$ cat config.mk
export PLATFORM = ihp-sg13g2
export DESIGN_NAME = program_loader
export DESIGN_NICKNAME = d
export VERILOG_FILES = /design/src/rtl/loader_pkg.sv /design/src/rtl/byte_word_packer.sv /design/src/rtl/program_loader.sv
export SDC_FILE = /design/constraint.sdc
export NUM_CORES = 1
export LEC_CHECK = 0
export BUFFER_PORTS_ARGS = -buffer_cell sg13g2_buf_1
export CAP_MARGIN = 20
export CORE_MARGIN = 24
export CORE_UTILIZATION = 54
export CTS_CLUSTER_DIAMETER = 150
export DETAILED_ROUTE_END_ITERATION = 8
export GPL_ROUTABILITY_DRIVEN = 1
export HOLD_SLACK_MARGIN = 0.06
export PLACE_DENSITY = 0.88
export SETUP_SLACK_MARGIN = 0.15
export SYNTH_ARGS = -nofsm -noshare
export SYNTH_HDL_FRONTEND = slang
export SYNTH_SLANG_ARGS = --single-unit
export TNS_END_PERCENT = 10
$ cat constraint.sdc
create_clock -name clk_i -period 2 [get_ports clk_i]
set_clock_uncertainty 0.2 [all_clocks]
set_input_delay 0.3 -clock clk_i [delete_from_list [all_inputs] [get_ports clk_i]]
set_output_delay 0.3 -clock clk_i [all_outputs]
set_load 0.1 [all_outputs]
$ cat src/rtl/loader_pkg.sv
// loader_pkg: state encoding, handshake bytes and size width shared by the program loader.
package loader_pkg;
  typedef enum logic [2:0] {S_IDLE, S_TX_SYNC, S_RX_SIZE, S_RX_DATA, S_TX_ACK, S_DONE, S_ERROR} state_e;
  localparam logic [7:0] SYNC_BYTE_DEFAULT = 8'h99;
  localparam logic [7:0] ACK_BYTE_DEFAULT = 8'hAA;
  localparam int SIZE_W = 32;
endpackage

$ cat src/rtl/byte_word_packer.sv
// byte_word_packer: packs a little-endian byte stream into 32-bit words, flushing early on the last byte.
module byte_word_packer (
  input  logic        clk_i,
  input  logic        reset_i,
  input  logic        clear_i,
  input  logic        byte_valid_i,
  input  logic [7:0]  byte_i,
  input  logic        flush_i,
  output logic        word_valid_o,
  output logic [31:0] word_o
);
  logic [1:0] lane_q, lane_d;
  logic [31:0] asm_q, asm_d, word_q, word_d, merged;
  logic valid_q, valid_d, emit;
  assign merged = asm_q | (32'(byte_i) << {lane_q, 3'b000});
  assign emit = byte_valid_i && (lane_q == 2'd3 || flush_i);
  // Assembly clears in the emitting cycle so a byte in the following write cycle lands in lane 0.
  always_comb begin
    lane_d = clear_i ? 2'd0 : emit ? 2'd0 : byte_valid_i ? lane_q + 2'd1 : lane_q;
    asm_d = (clear_i || emit) ? 32'd0 : byte_valid_i ? merged : asm_q;
    word_d = emit ? merged : 32'd0;
    valid_d = emit;
  end
  always_ff @(posedge clk_i) begin
    if (reset_i) begin
      lane_q <= 2'd0;
      asm_q <= 32'd0;
      word_q <= 32'd0;
      valid_q <= 1'b0;
    end else begin
      lane_q <= lane_d;
      asm_q <= asm_d;
      word_q <= word_d;
      valid_q <= valid_d;
    end
  end
  assign word_valid_o = valid_q;
  assign word_o = word_q;
endmodule

$ cat src/rtl/program_loader.sv
// program_loader: boot sequencer that requests, receives and writes the program image over the UART byte stream.
module program_loader import loader_pkg::*; #(
  parameter int PROGRAM_MEMORY_ADDRESS_BITWIDTH = 12,
  parameter logic [7:0] SYNC_BYTE = SYNC_BYTE_DEFAULT,
  parameter logic [7:0] ACK_BYTE = ACK_BYTE_DEFAULT
) (
  input  logic                                       clk_i,
  input  logic                                       reset_i,
  input  logic                                       start_i,
  input  logic                                       rx_valid_i,
  input  logic [7:0]                                 rx_data_i,
  input  logic                                       tx_ready_i,
  output logic                                       tx_valid_o,
  output logic [7:0]                                 tx_data_o,
  output logic                                       program_memory_write_enable_o,
  output logic [PROGRAM_MEMORY_ADDRESS_BITWIDTH-1:0] program_memory_write_address_o,
  output logic [31:0]                                program_memory_write_data_o,
  output logic                                       sync_sent_o,
  output logic                                       size_received_o,
  output logic                                       program_received_o,
  output logic                                       ack_sent_o,
  output logic                                       busy_o,
  output logic                                       done_o,
  output logic                                       error_o
);
  localparam int W = PROGRAM_MEMORY_ADDRESS_BITWIDTH;
  localparam logic [SIZE_W:0] CAP = (SIZE_W+1)'(4) << W;
  state_e state_q, state_d;
  logic [SIZE_W-1:0] size_q, size_d, cnt_q, cnt_d, size_nx;
  logic [1:0] scnt_q, scnt_d;
  logic [W-1:0] addr_q, addr_d;
  logic sync_q, sync_d, szr_q, szr_d, prg_q, prg_d, ack_q, ack_d;
  logic idle_like, restart, rx_byte, last, word_valid;
  logic [31:0] word;
  assign idle_like = state_q == S_IDLE || state_q == S_DONE || state_q == S_ERROR;
  assign restart = start_i && idle_like;
  assign rx_byte = rx_valid_i && state_q == S_RX_DATA;
  assign last = cnt_q == size_q - 1'b1;
  assign size_nx = {rx_data_i, size_q[SIZE_W-1:8]};
  byte_word_packer u_packer (
    .clk_i        (clk_i),
    .reset_i      (reset_i),
    .clear_i      (restart),
    .byte_valid_i (rx_byte),
    .byte_i       (rx_data_i),
    .flush_i      (last),
    .word_valid_o (word_valid),
    .word_o       (word)
  );
  always_comb begin
    state_d = state_q;
    size_d = size_q;
    cnt_d = cnt_q;
    scnt_d = scnt_q;
    addr_d = word_valid ? addr_q + 1'b1 : addr_q;
    sync_d = 1'b0;
    szr_d = 1'b0;
    prg_d = 1'b0;
    ack_d = 1'b0;
    if (restart) begin
      state_d = S_TX_SYNC;
      size_d = '0;
      cnt_d = '0;
      scnt_d = 2'd0;
      addr_d = '0;
    end else case (state_q)
      S_TX_SYNC: if (tx_ready_i) begin
        state_d = S_RX_SIZE;
        sync_d = 1'b1;
      end
      S_RX_SIZE: if (rx_valid_i) begin
        size_d = size_nx;
        scnt_d = scnt_q + 2'd1;
        if (scnt_q == 2'd3) begin
          szr_d = 1'b1;
          state_d = {1'b0, size_nx} > CAP ? S_ERROR : size_nx == '0 ? S_TX_ACK : S_RX_DATA;
        end
      end
      S_RX_DATA: if (rx_valid_i) begin
        cnt_d = cnt_q + 1'b1;
        prg_d = last;
        state_d = last ? S_TX_ACK : S_RX_DATA;
      end
      S_TX_ACK: if (tx_ready_i) begin
        state_d = S_DONE;
        ack_d = 1'b1;
      end
      default: ;
    endcase
  end
  always_ff @(posedge clk_i) begin
    if (reset_i) begin
      state_q <= S_IDLE;
      size_q <= '0;
      cnt_q <= '0;
      scnt_q <= 2'd0;
      addr_q <= '0;
      sync_q <= 1'b0;
      szr_q <= 1'b0;
      prg_q <= 1'b0;
      ack_q <= 1'b0;
    end else begin
      state_q <= state_d;
      size_q <= size_d;
      cnt_q <= cnt_d;
      scnt_q <= scnt_d;
      addr_q <= addr_d;
      sync_q <= sync_d;
      szr_q <= szr_d;
      prg_q <= prg_d;
      ack_q <= ack_d;
    end
  end
  assign tx_valid_o = state_q == S_TX_SYNC || state_q == S_TX_ACK;
  assign tx_data_o = state_q == S_TX_SYNC ? SYNC_BYTE : state_q == S_TX_ACK ? ACK_BYTE : 8'h00;
  assign program_memory_write_enable_o = word_valid;
  assign program_memory_write_address_o = word_valid ? addr_q : '0;
  assign program_memory_write_data_o = word;
  assign sync_sent_o = sync_q;
  assign size_received_o = szr_q;
  assign program_received_o = prg_q;
  assign ack_sent_o = ack_q;
  assign busy_o = !idle_like;
  assign done_o = state_q == S_DONE;
  assign error_o = state_q == S_ERROR;
endmodule

==> results by group, run 1 <==
Clock network
  – # H-tree levels: 5
  – CTS Buf Count: 49
  – Clk sinks: 152
  – CTS tree: built
  – Root Driver: buf_8
  – Max clock buf depth: 3
  – Clk pin slew, worst setup/hold paths: approximately 0.030 ns
  – Clock insertion delay at the later pin of the skew report: 0.37 ns

Setup path
  – Worst setup SP type: flip-flop
  – CP Max Fanout: 6
  – Setup CP Type: flip-flop to flip-flop
  – CP Data Required Time: between 2 and 2.5 ns
  – Critical Path End Type: flip-flop
  – Critical Path AT: about 2.4 ns

Floorplanning
  – Die Wd: around 210 um
  – Tap Count: 0
  – Die Span Y: approximately 210 um
  – I/O pin count: 74
  – Initial core utilization: 0.552
  – Die area: ~0.046 sq mm
  – Total core area: ~0.027 sq mm
  – Cell Rows: 43

Power and ir drop
  – Leak pwr: around 0.64 uW
  – Cell Pwr Density: ~410 mW/mm^2
  – Total power: approximately 8000 uW
  – Max VDD drop: roughly 0.008 V

Job
  – # Max-Cap Violations: 0

Synth
  – Main area contributors after synthesis: dfrbpq_1, a21oi_1, nor2_1
  – Mapped cell area: approximately 0.015 sq mm
  – Count of different cell masters after synthesis: 42
  – Synth area leader: dfrbpq_1
  – Syn Area/Cell: around 17 sq um
  – Register area share after synthesis: 0.500
  – Syn Inst Count: between 800 and 900
  – Top cell type's share of synthesized area: 0.500
  – #FFs+latches synth: ~150
  – Synth Flop Type: dfrbpq_1
  – Ys Warns: 1

Placement
  – DP HPWL: 21200 um
  – GPL Wtd Cong: between 0.5 and 0.6
  – Pre-CTS WS: -0.233 ns
  – Dpl cells: 1205
  – Buffers on Ports: 71

Cells and area
  – Most frequent cells in the layout: buf_1, tiehi, dfrbpq_1
  – Inserted Diodes: 0
  – Share of post-route cells with drive strength above 1: 0.142
  – Layout area overhead: 29.3%
  – Post-Route Utilization: 0.714
  – Leading cell type in the layout, fill and taps excluded: buf_1
  – Cell Count, Final, Fillers Out: around 1300
  – Final nets: approximately 1300
  – FILL cells: about 1000

Timing
  – FMAX: ~430 MHz
  – Final Max Tran Viols: 0
  – Relative max-transition margin: 0.802
  – Max-fanout violation count: 1
  – Final setup fails: 71
  – Hold slack: approximately 0.075 ns
  – Least-Margin Pin Slew: 0.497 ns
  – Hold Vio Cnt, Final: 0
  – Fin crit share: 1.18
  – Fin crit period: ~2.4 ns
  – Setup ws final: -0.351 ns
  – RSZ-0062 raised after global routing: true

Routing
  – Metal2 WL: between 15000 and 20000 um
  – Vias: between 8000 and 9000
  – Number of vias per cell: about 6.5
  – DRT Pass-1 Iters: 5
  – Antenna-violating nets left: 0
  – Metal3 Routed Length: ~14000 um
  – Total wire length: about 39000 um
  – Routed wl Metal4: approximately 6000 um
  – DRC violations left: 0
  – Wire per inst: around 31 um
  – Initial DRC Count: 904

Run status
  – Status: finished with violations
  – Failing checks: fanout limit, setup timing

Global route
  – Global-route wire length before repair: about 54000 um
  – Largest net degree at the start of global routing: 17
  – Vias in the first global route: about 7500
  – Initial antenna violation count: 0
  – Grt total ovfl: 0
  – All-Layer GR Usage: 0.102

Min path
  – HP Class: flip-flop to flip-flop
power by group:
group	internal [uW]	total [uW]	switching, uW
combinational	71.7	321	249
clock	2390	3540	1150
sequential	4130	4130	4.40
total	6590	7990	1400
worst max-delay path, stage by stage, from the launching register on:
cell and delay [ns]:
dfrbpq_2 0.20, or4_1 0.30, buf_1 0.10, buf_2 0.09, nor3_2 0.12, nand4_1 0.20, o21ai_1 0.26, nand4_1 0.25
nor3_2 0.15, buf_8 0.12, buf_1 0.10, buf_8 0.09, nor4_2 0.04
flip-flops by register name (all words and copies together) (netlist names):
| name | cells |
|---|---|
| u_packer.word_valid_o | 1 |
| size_received_o | 1 |
| cnt_q | 32 |
| u_packer.lane_q | 2 |
| sync_sent_o | 1 |
| size_q | 32 |
| scnt_q | 2 |
| u_packer.asm_q | 32 |
| program_received_o | 1 |
| state_q | 3 |
| u_packer.word_o | 32 |
| addr_q | 12 |
| ack_sent_o | 1 |
timing repair:
item,CTS,global route
setup endpoints to repair,140,158
gates resized for setup,34,64
setup buffers,10,13
hold endpoints to repair,4,0
hold buffers,3,0
pin swaps,31,35
area by class of cell:
class	instances	area, sq um	share of cell area
Sequential cell	152	7460	0.387
Inverter	16	90.7	0.00471
Timing Repair Buffer	277	2370	0.123
Multi-Input combinational cell	632	6680	0.347
Tie cell	154	1120	0.0580
Clock buffer	50	1510	0.0784
Clock inverter	8	43.5	0.00226
cells by family (layout without fill, tap and decap cells):
group	Yosys count	count (layout)	share of synthesized area
buf+inv	108	351	0.0773
mux	9	9	0.0111
compound gates	130	130	0.0830
flops	152	152	0.500
xor+xnor	78	78	0.0760
other cells	2	154	0.000974
simple gates	415	415	0.252
worst paths after layout:
check | startpoint | to | slack, ns | depth (start not counted)
worst max-delay path | size_q[1]$_SDFFE_PP0P_ | u_packer.asm_q[15]$_SDFFE_PP0P_ | -0.35 | 12
worst min-delay path | u_packer.asm_q[16]$_SDFFE_PP0P_ | u_packer.word_o[16]$_SDFF_PP0_ | 0.08 | 2
worst max register to register | size_q[1]$_SDFFE_PP0P_ | u_packer.asm_q[15]$_SDFFE_PP0P_ | -0.35 | 12
worst min register to register | u_packer.asm_q[16]$_SDFFE_PP0P_ | u_packer.word_o[16]$_SDFF_PP0_ | 0.08 | 2
routing by layer:
layer / share of wire / track usage
Metal4: 0.15 / 0.0195
Metal3: 0.36 / 0.131
Metal5: 0.0024 / 0.0000766
Metal2: 0.49 / 0.277
cell usage after synthesis, types with 2 or more instances:
cell and number:
buf_1 63, nor2_2 3, dfrbpq_1 152, buf_8 14, inv_1 16, nor3_2 2
or2_1 8, nand3_1 33, a221oi_1 6, or4_1 8, o21ai_1 16, and4_1 3
a21oi_1 100, a22oi_1 3, nand2b_1 7, a21o_1 4, nand2_1 97, or4_2 2
xnor2_1 39, nor2_1 108, nand4_1 18, buf_16 3, buf_4 5, xor2_1 39
nor3_1 18, mux2_1 8, nor4_2 7, nand3b_1 6, nor4_1 41, or3_1 5
and2_1 25, and3_1 5, nor2b_1 16, buf_2 6
through the flow:
step,TNS [ns],instance area (sq um)
global placement,-5.35,16900
detailed placement,-9.01,16900
CTS,-8.38,18800
floorplan,-1.24,16100
finish,-19.20,19300
global route,-25.75,19300
No activity file was read; power rests on OpenSTA's default activity.
==> inputs of run 2 (changes only) <==
- SETUP_SLACK_MARGIN: 0.15 -> 0.4
==> results by group, run 2 (synthesis gave the netlist of run 1 again) <==
Floorplanning
  – Die area: 0.0459 sq mm (unchanged)
  – Cell Rows: 43 (unchanged)
  – Tap Count: 0 (unchanged)
  – Initial core utilization: 0.552 (unchanged)
  – Die Span Y: 214 um (unchanged)
  – I/O pin count: 74 (unchanged)
  – Total core area: 0.0270 sq mm (unchanged)
  – Die Wd: 214 um (unchanged)

Timing
  – Least-Margin Pin Slew: 0.577 ns (+0.0808 ns)
  – Final Max Tran Viols: 0 (unchanged)
  – Max-fanout violation count: 1 (unchanged)
  – Hold Vio Cnt, Final: 0 (unchanged)
  – FMAX: 389 MHz (-8.5%)
  – Fin crit period: 2.57 ns (+0.219 ns)
  – Final setup fails: 74 (+4.2%)
  – Fin crit share: 1.29 (+0.110)
  – Setup ws final: -0.570 ns (-0.219 ns)
  – RSZ-0062 raised after global routing: true
  – TNS Setup: -33.81 ns (-14.61 ns)
  – Relative max-transition margin: 0.770 (-0.0322)

Cells and area
  – Footprint of the multi-input gates: 0.00674 sq mm (+0.90%)
  – Leading cell type in the layout, fill and taps excluded: buf_1
  – Cell Count, Final, Fillers Out: 1294 (+0.39%)
  – Inserted Diodes: 0 (unchanged)
  – Final nets: 1301 (+0.46%)
  – Register area: 0.00746 sq mm (about the same)
  – Share of post-route cells with drive strength above 1: 0.188 (+0.0458)
  – Layout area overhead: 33.7%
  – FILL cells: 914 (-12%)
  – Most frequent cells in the layout: buf_1, tiehi, dfrbpq_1

Min path
  – Hold Crit Endpoint: u_packer.asm_q[13]$_SDFFE_PP0P_
  – HP Class: flip-flop to flip-flop
  – Hold path start: u_packer.asm_q[13]$_SDFFE_PP0P_
  – Worst Hold Depth: 2 (unchanged)

Routing
  – Metal2 WL: 21600 um (+11%)
  – Antenna-violating nets left: 0 (unchanged)
  – Routed wl Metal4: 10100 um (+73%)
  – Total wire length: 49700 um (+26%)
  – Initial DRC Count: 1394 (+54%)
  – Number of vias per cell: 7.29 (+13%)
  – Wire per inst: 38.4 um (+26%)
  – Vias: 9434 (+13%)
  – DRT Pass-1 Iters: 5 (unchanged)
  – DRC violations left: 0 (unchanged)
  – Metal3 Routed Length: 17800 um (+27%)

Clock network
  – Root Driver: buf_8
  – CTS tree: built
  – Max clock buf depth: 3 (unchanged)
  – CTS Buf Count: 49 (unchanged)
  – Clock insertion delay at the later pin of the skew report: 0.39 ns (+0.02 ns)
  – Clk sinks: 152 (unchanged)
  – # H-tree levels: 5 (unchanged)
  – Clk pin slew, worst setup/hold paths: 0.03 ns (about the same)

Setup path
  – CP Data Required Time: 2.02 ns (-0.02 ns)
  – Worst setup SP type: flip-flop
  – Worst reg-to-reg path cell count: 14 (+2)
  – Crit Reg-Reg Startpoint: size_q[11]$_SDFFE_PP0P_
  – Critical Path End Type: flip-flop
  – Setup CP Type: flip-flop to flip-flop
  – Setup slack, reg-to-reg: -0.57 ns (-0.22 ns)
  – CP Max Fanout: 8 (+2)
  – Critical Path AT: 2.59 ns (+0.20 ns)
  – FF-to-FF End: u_packer.asm_q[24]$_SDFFE_PP0P_

Placement
  – Buffers on Ports: 71 (unchanged)
  – Dpl cells: 1196 (-0.75%)
  – DP HPWL: 21900 um (+3.3%)
  – GPL Wtd Cong: 0.522 (+1.8%)

Power and ir drop
  – Leak pwr: 0.637 uW (-0.77%)
  – Max VDD drop: 0.0244 V (+210%)
  – Cell Pwr Density: 409 mW/mm^2 (-1.4%)

Global route
  – Largest net degree at the start of global routing: 17 (unchanged)
  – Grt total ovfl: 0 (unchanged)
  – Global-route wire length before repair: 65500 um (+22%)
  – Vias in the first global route: 8441 (+12%)
  – Initial antenna violation count: 0 (unchanged)
  – All-Layer GR Usage: 0.128 (+0.0254)

Job
  – # Max-Cap Violations: 0 (unchanged)

Run status
  – Status: finished with violations
  – Failing checks: fanout limit, setup timing
[run 2: critical path, cell delays in order, from the launching register on]
cell and delay (ns):
dfrbpq_1 0.20, buf_1 0.09, nor4_2 0.19, nand3_1 0.16, buf_4 0.12, nor4_2 0.17
mux2_2 0.24, nor4_2 0.17, buf_1 0.12, nand4_1 0.13, buf_1 0.11, buf_2 0.09
nor2_2 0.16, buf_2 0.15, o21ai_1 0.11
[run 2: area by class of cell]
| class | instances | area share |
|---|---|---|
| Timing Repair Buffer | 283 | 0.148 |
| Tie cell | 154 | 0.0561 |
| Inverter | 16 | 0.00519 |
| Multi-Input combinational cell | 632 | 0.338 |
| Clock buffer | 49 | 0.0755 |
| Sequential cell | 152 | 0.375 |
| Clock inverter | 8 | 0.00219 |
[run 2: what timing repair did]
action                                  in CTS  in global routing
setup buffers                               24                 12
pin swaps                                   93                 48
endpoints found under the setup margin     171                171
resized for setup                          126                 70
endpoints found under the hold margin        4                  0
hold buffers                                 5                  0
[run 2: worst max-delay path by stage]
stage,startpoint,endpoint,cells after the start
global route,size_q[11]$_SDFFE_PP0P_,u_packer.asm_q[24]$_SDFFE_PP0P_,14
finish,size_q[11]$_SDFFE_PP0P_,u_packer.asm_q[24]$_SDFFE_PP0P_,14
global placement,size_q[6]$_SDFFE_PP0P_,u_packer.word_o[7]$_SDFF_PP0_,13
floorplan,size_q[12]$_SDFFE_PP0P_,u_packer.asm_q[10]$_SDFFE_PP0P_,13
CTS,size_q[3]$_SDFFE_PP0P_,u_packer.lane_q[1]$_SDFFE_PP0P_,13
detailed placement,size_q[1]$_SDFFE_PP0P_,u_packer.asm_q[23]$_SDFFE_PP0P_,9
[run 2: report_power, final]
group / switching [uW] / internal (uW) / total [uW]
combinational: 289 / 119 / 408
sequential: 5.24 / 4130 / 4130
clock: 1220 / 2390 / 3610
[run 2: metrics by stage]
| stage | util | power, uW | area, sq um | hold WS [ns] | worst slack, ns |
|---|---|---|---|---|---|
| 4_1_cts | 0.723 | 7940 | 19500 | 0.0821 | -0.189 |
| 3_5_place_dp | 0.628 | 4420 | 17000 | 0.0724 | -0.263 |
| 3_3_place_gp | 0.628 | 4420 | 17000 | 0.0706 | -0.120 |
| 6_report | 0.738 | 8150 | 19900 | 0.116 | -0.570 |
| 2_1_floorplan | - | 4360 | 16100 | 0.0616 | -0.0597 |
| 5_1_grt | 0.738 | 8250 | 19900 | 0.0989 | -0.665 |
[run 2: layer usage]
metal / up-vias / global-route usage / part of all wire
Metal1: 3774 / - / -
Metal2: 4446 / 0.339 / 0.43
Metal3: 1148 / 0.157 / 0.36
Metal4: 66 / 0.0402 / 0.20
Metal5: - / 0 / 0.0054
==> inputs of run 3 (changes only) <==
- clock period: 2 -> 2.1 ns (I/O delays scaled with it)
==> results by group, run 3 (synthesis gave the netlist of run 1 again) <==
Run status
  – Status: finished with violations
  – Failing checks: fanout limit, setup timing

Routing
  – Vias: 8702 (-7.8%)
  – DRT Pass-1 Iters: 5 (unchanged)
  – Wire per inst: 33.8 um (-12%)
  – Initial DRC Count: 1136 (-19%)
  – Total wire length: 42500 um (-15%)
  – DRC violations left: 0 (unchanged)
  – Metal3 Routed Length: 15100 um (-15%)
  – Antenna-violating nets left: 0 (unchanged)
  – Routed wl Metal4: 6980 um (-31%)
  – Number of vias per cell: 6.91 (-5.2%)
  – Metal2 WL: 20200 um (-6.3%)

Placement
  – GPL Wtd Cong: 0.517 (-0.94%)
  – Placed cell areas: 0.0167 sq mm (-1.8%)
  – Buffers on Ports: 71 (unchanged)
  – DP HPWL: 21000 um (-4.3%)
  – Pre-CTS WS: -0.0925 ns (+0.171 ns)

Setup path
  – Worst setup SP type: flip-flop
  – CP Max Fanout: 6 (-2)
  – Setup CP Type: flip-flop to flip-flop
  – CP Data Required Time: 2.10 ns (+0.08 ns)
  – Setup slack, reg-to-reg: -0.27 ns (+0.30 ns)
  – Critical Path AT: 2.37 ns (-0.22 ns)
  – Critical Path End Type: flip-flop

Timing
  – Setup ws final: -0.265 ns (+0.305 ns)
  – Fin crit period: 2.37 ns (-0.205 ns)
  – Least-Margin Pin Slew: 0.459 ns (-0.119 ns)
  – Relative max-transition margin: 0.817 (+0.0473)
  – Max-fanout violation count: 1 (unchanged)
  – Final setup fails: 71 (-4.1%)
  – Final Max Tran Viols: 0 (unchanged)
  – RSZ-0062 raised after global routing: true
  – Hold Vio Cnt, Final: 0 (unchanged)
  – FMAX: 423 MHz (+8.7%)
  – Hold slack: 0.109 ns (-0.00755 ns)
  – Fin crit share: 1.13 (-0.159)

Cells and area
  – FILL cells: 949 (+3.8%)
  – Footprint of the multi-input gates: 0.00685 sq mm (+1.6%)
  – Leading cell type in the layout, fill and taps excluded: buf_1
  – Layout area overhead: 31.1%
  – Inserted Diodes: 0 (unchanged)
  – Share of post-route cells with drive strength above 1: 0.199 (+0.0108)
  – Post-route cell area: 0.0195 sq mm (-2.0%)
  – Most frequent cells in the layout: buf_1, tiehi, dfrbpq_1
  – Register area: 0.00747 sq mm (about the same)
  – Post-Route Utilization: 0.724 (-0.0147)
  – Final nets: 1266 (-2.7%)

Global route
  – Largest net degree at the start of global routing: 17 (unchanged)
  – Initial antenna violation count: 0 (unchanged)
  – Vias in the first global route: 8016 (-5.0%)
  – Global-route wire length before repair: 59700 um (-8.9%)
  – All-Layer GR Usage: 0.115 (-0.0125)
  – Grt total ovfl: 0 (unchanged)

Floorplanning
  – Initial core utilization: 0.552 (unchanged)
  – Die Span Y: 214 um (unchanged)
  – Die area: 0.0459 sq mm (unchanged)
  – Die Wd: 214 um (unchanged)
  – Cell Rows: 43 (unchanged)
  – Tap Count: 0 (unchanged)
  – I/O pin count: 74 (unchanged)
  – Total core area: 0.0270 sq mm (unchanged)

Clock network
  – # H-tree levels: 5 (unchanged)
  – Clock insertion delay at the later pin of the skew report: 0.38 ns (about the same)
  – CTS tree: built
  – Clk pin slew, worst setup/hold paths: 0.03 ns (about the same)
  – CTS Buf Count: 49 (unchanged)
  – Max clock buf depth: 3 (unchanged)
  – Clk sinks: 152 (unchanged)
  – Root Driver: buf_8

Power and ir drop
  – Cell Pwr Density: 392 mW/mm^2 (-4.1%)
  – Max VDD drop: 0.0105 V (-57%)
  – Leak pwr: 0.650 uW (+1.9%)
  – Total power: 7660 uW (-6.0%)

Min path
  – HP Class: flip-flop to flip-flop

Job
  – # Max-Cap Violations: 0 (unchanged)
[run 3: cell types whose count changed in the layout (fill, tap and decap cells not counted), sizes merged]
| cell | before | now |
|---|---|---|
| dlygate4sd3 | 5 | 3 |
| buf | 327 | 294 |
[run 3: final timing paths]
check	startpoint	to	cells past startpoint
worst min register to register	state_q[0]$_SDFFE_PP0P_	ack_sent_o$_SDFF_PP0_	1
worst max register to register	size_q[8]$_SDFFE_PP0P_	u_packer.asm_q[15]$_SDFFE_PP0P_	14
worst min-delay path	state_q[0]$_SDFFE_PP0P_	ack_sent_o$_SDFF_PP0_	1
worst max-delay path	size_q[8]$_SDFFE_PP0P_	u_packer.asm_q[15]$_SDFFE_PP0P_	14
[run 3: worst max-delay path: stages, from the launching register on]
cell	delay (ns)
dfrbpq_2	0.20
or4_1	0.27
buf_1	0.16
nor3_2	0.20
buf_2	0.15
buf_1	0.08
nand3_1	0.08
nand2_1	0.06
o21ai_1	0.13
nand4_1	0.11
buf_1	0.10
nor3_2	0.04
buf_8	0.11
buf_8	0.09
nor4_2	0.22
[run 3: timing repair]
item / in CTS / in global routing
setup buffers: 31 / 6
gates cloned: 0 / 0
hold buffers: 3 / 0
endpoints found under the setup margin: 143 / 159
resized for setup: 104 / 86
endpoints found under the hold margin: 3 / 0
pin swaps: 43 / 68
[run 3: area by class of cell]
cell class / count / area share
clock inverter: 8 / 0.00223
inverter: 16 / 0.00483
sequential: 152 / 0.382
clock buffer: 49 / 0.0770
tie: 154 / 0.0572
timing repair buffer: 248 / 0.126
multi-input combinational: 632 / 0.350
[run 3: through the flow]
| step | TNS (ns) | instances |
|---|---|---|
| 2_1_floorplan | 0 | 1046 |
| 3_3_place_gp | -0.945 | 1162 |
| 3_5_place_dp | -2.19 | 1162 |
| 4_1_cts | -0.000766 | 1253 |
| 5_1_grt | -14.71 | 1259 |
| 6_report | -11.87 | 1259 |
[run 3: layer usage]
| layer | GRT usage | share of wire |
|---|---|---|
| Metal4 | 0.0318 | 0.16 |
| Metal5 | 0 | 0.0048 |
| Metal2 | 0.304 | 0.48 |
| Metal3 | 0.146 | 0.36 |
[run 3: where the power goes]
part / switching [uW] / internal (uW)
logic: 246 / 80.0
registers: 5.98 / 3930
clock network: 1130 / 2270
total: 1380 / 6280
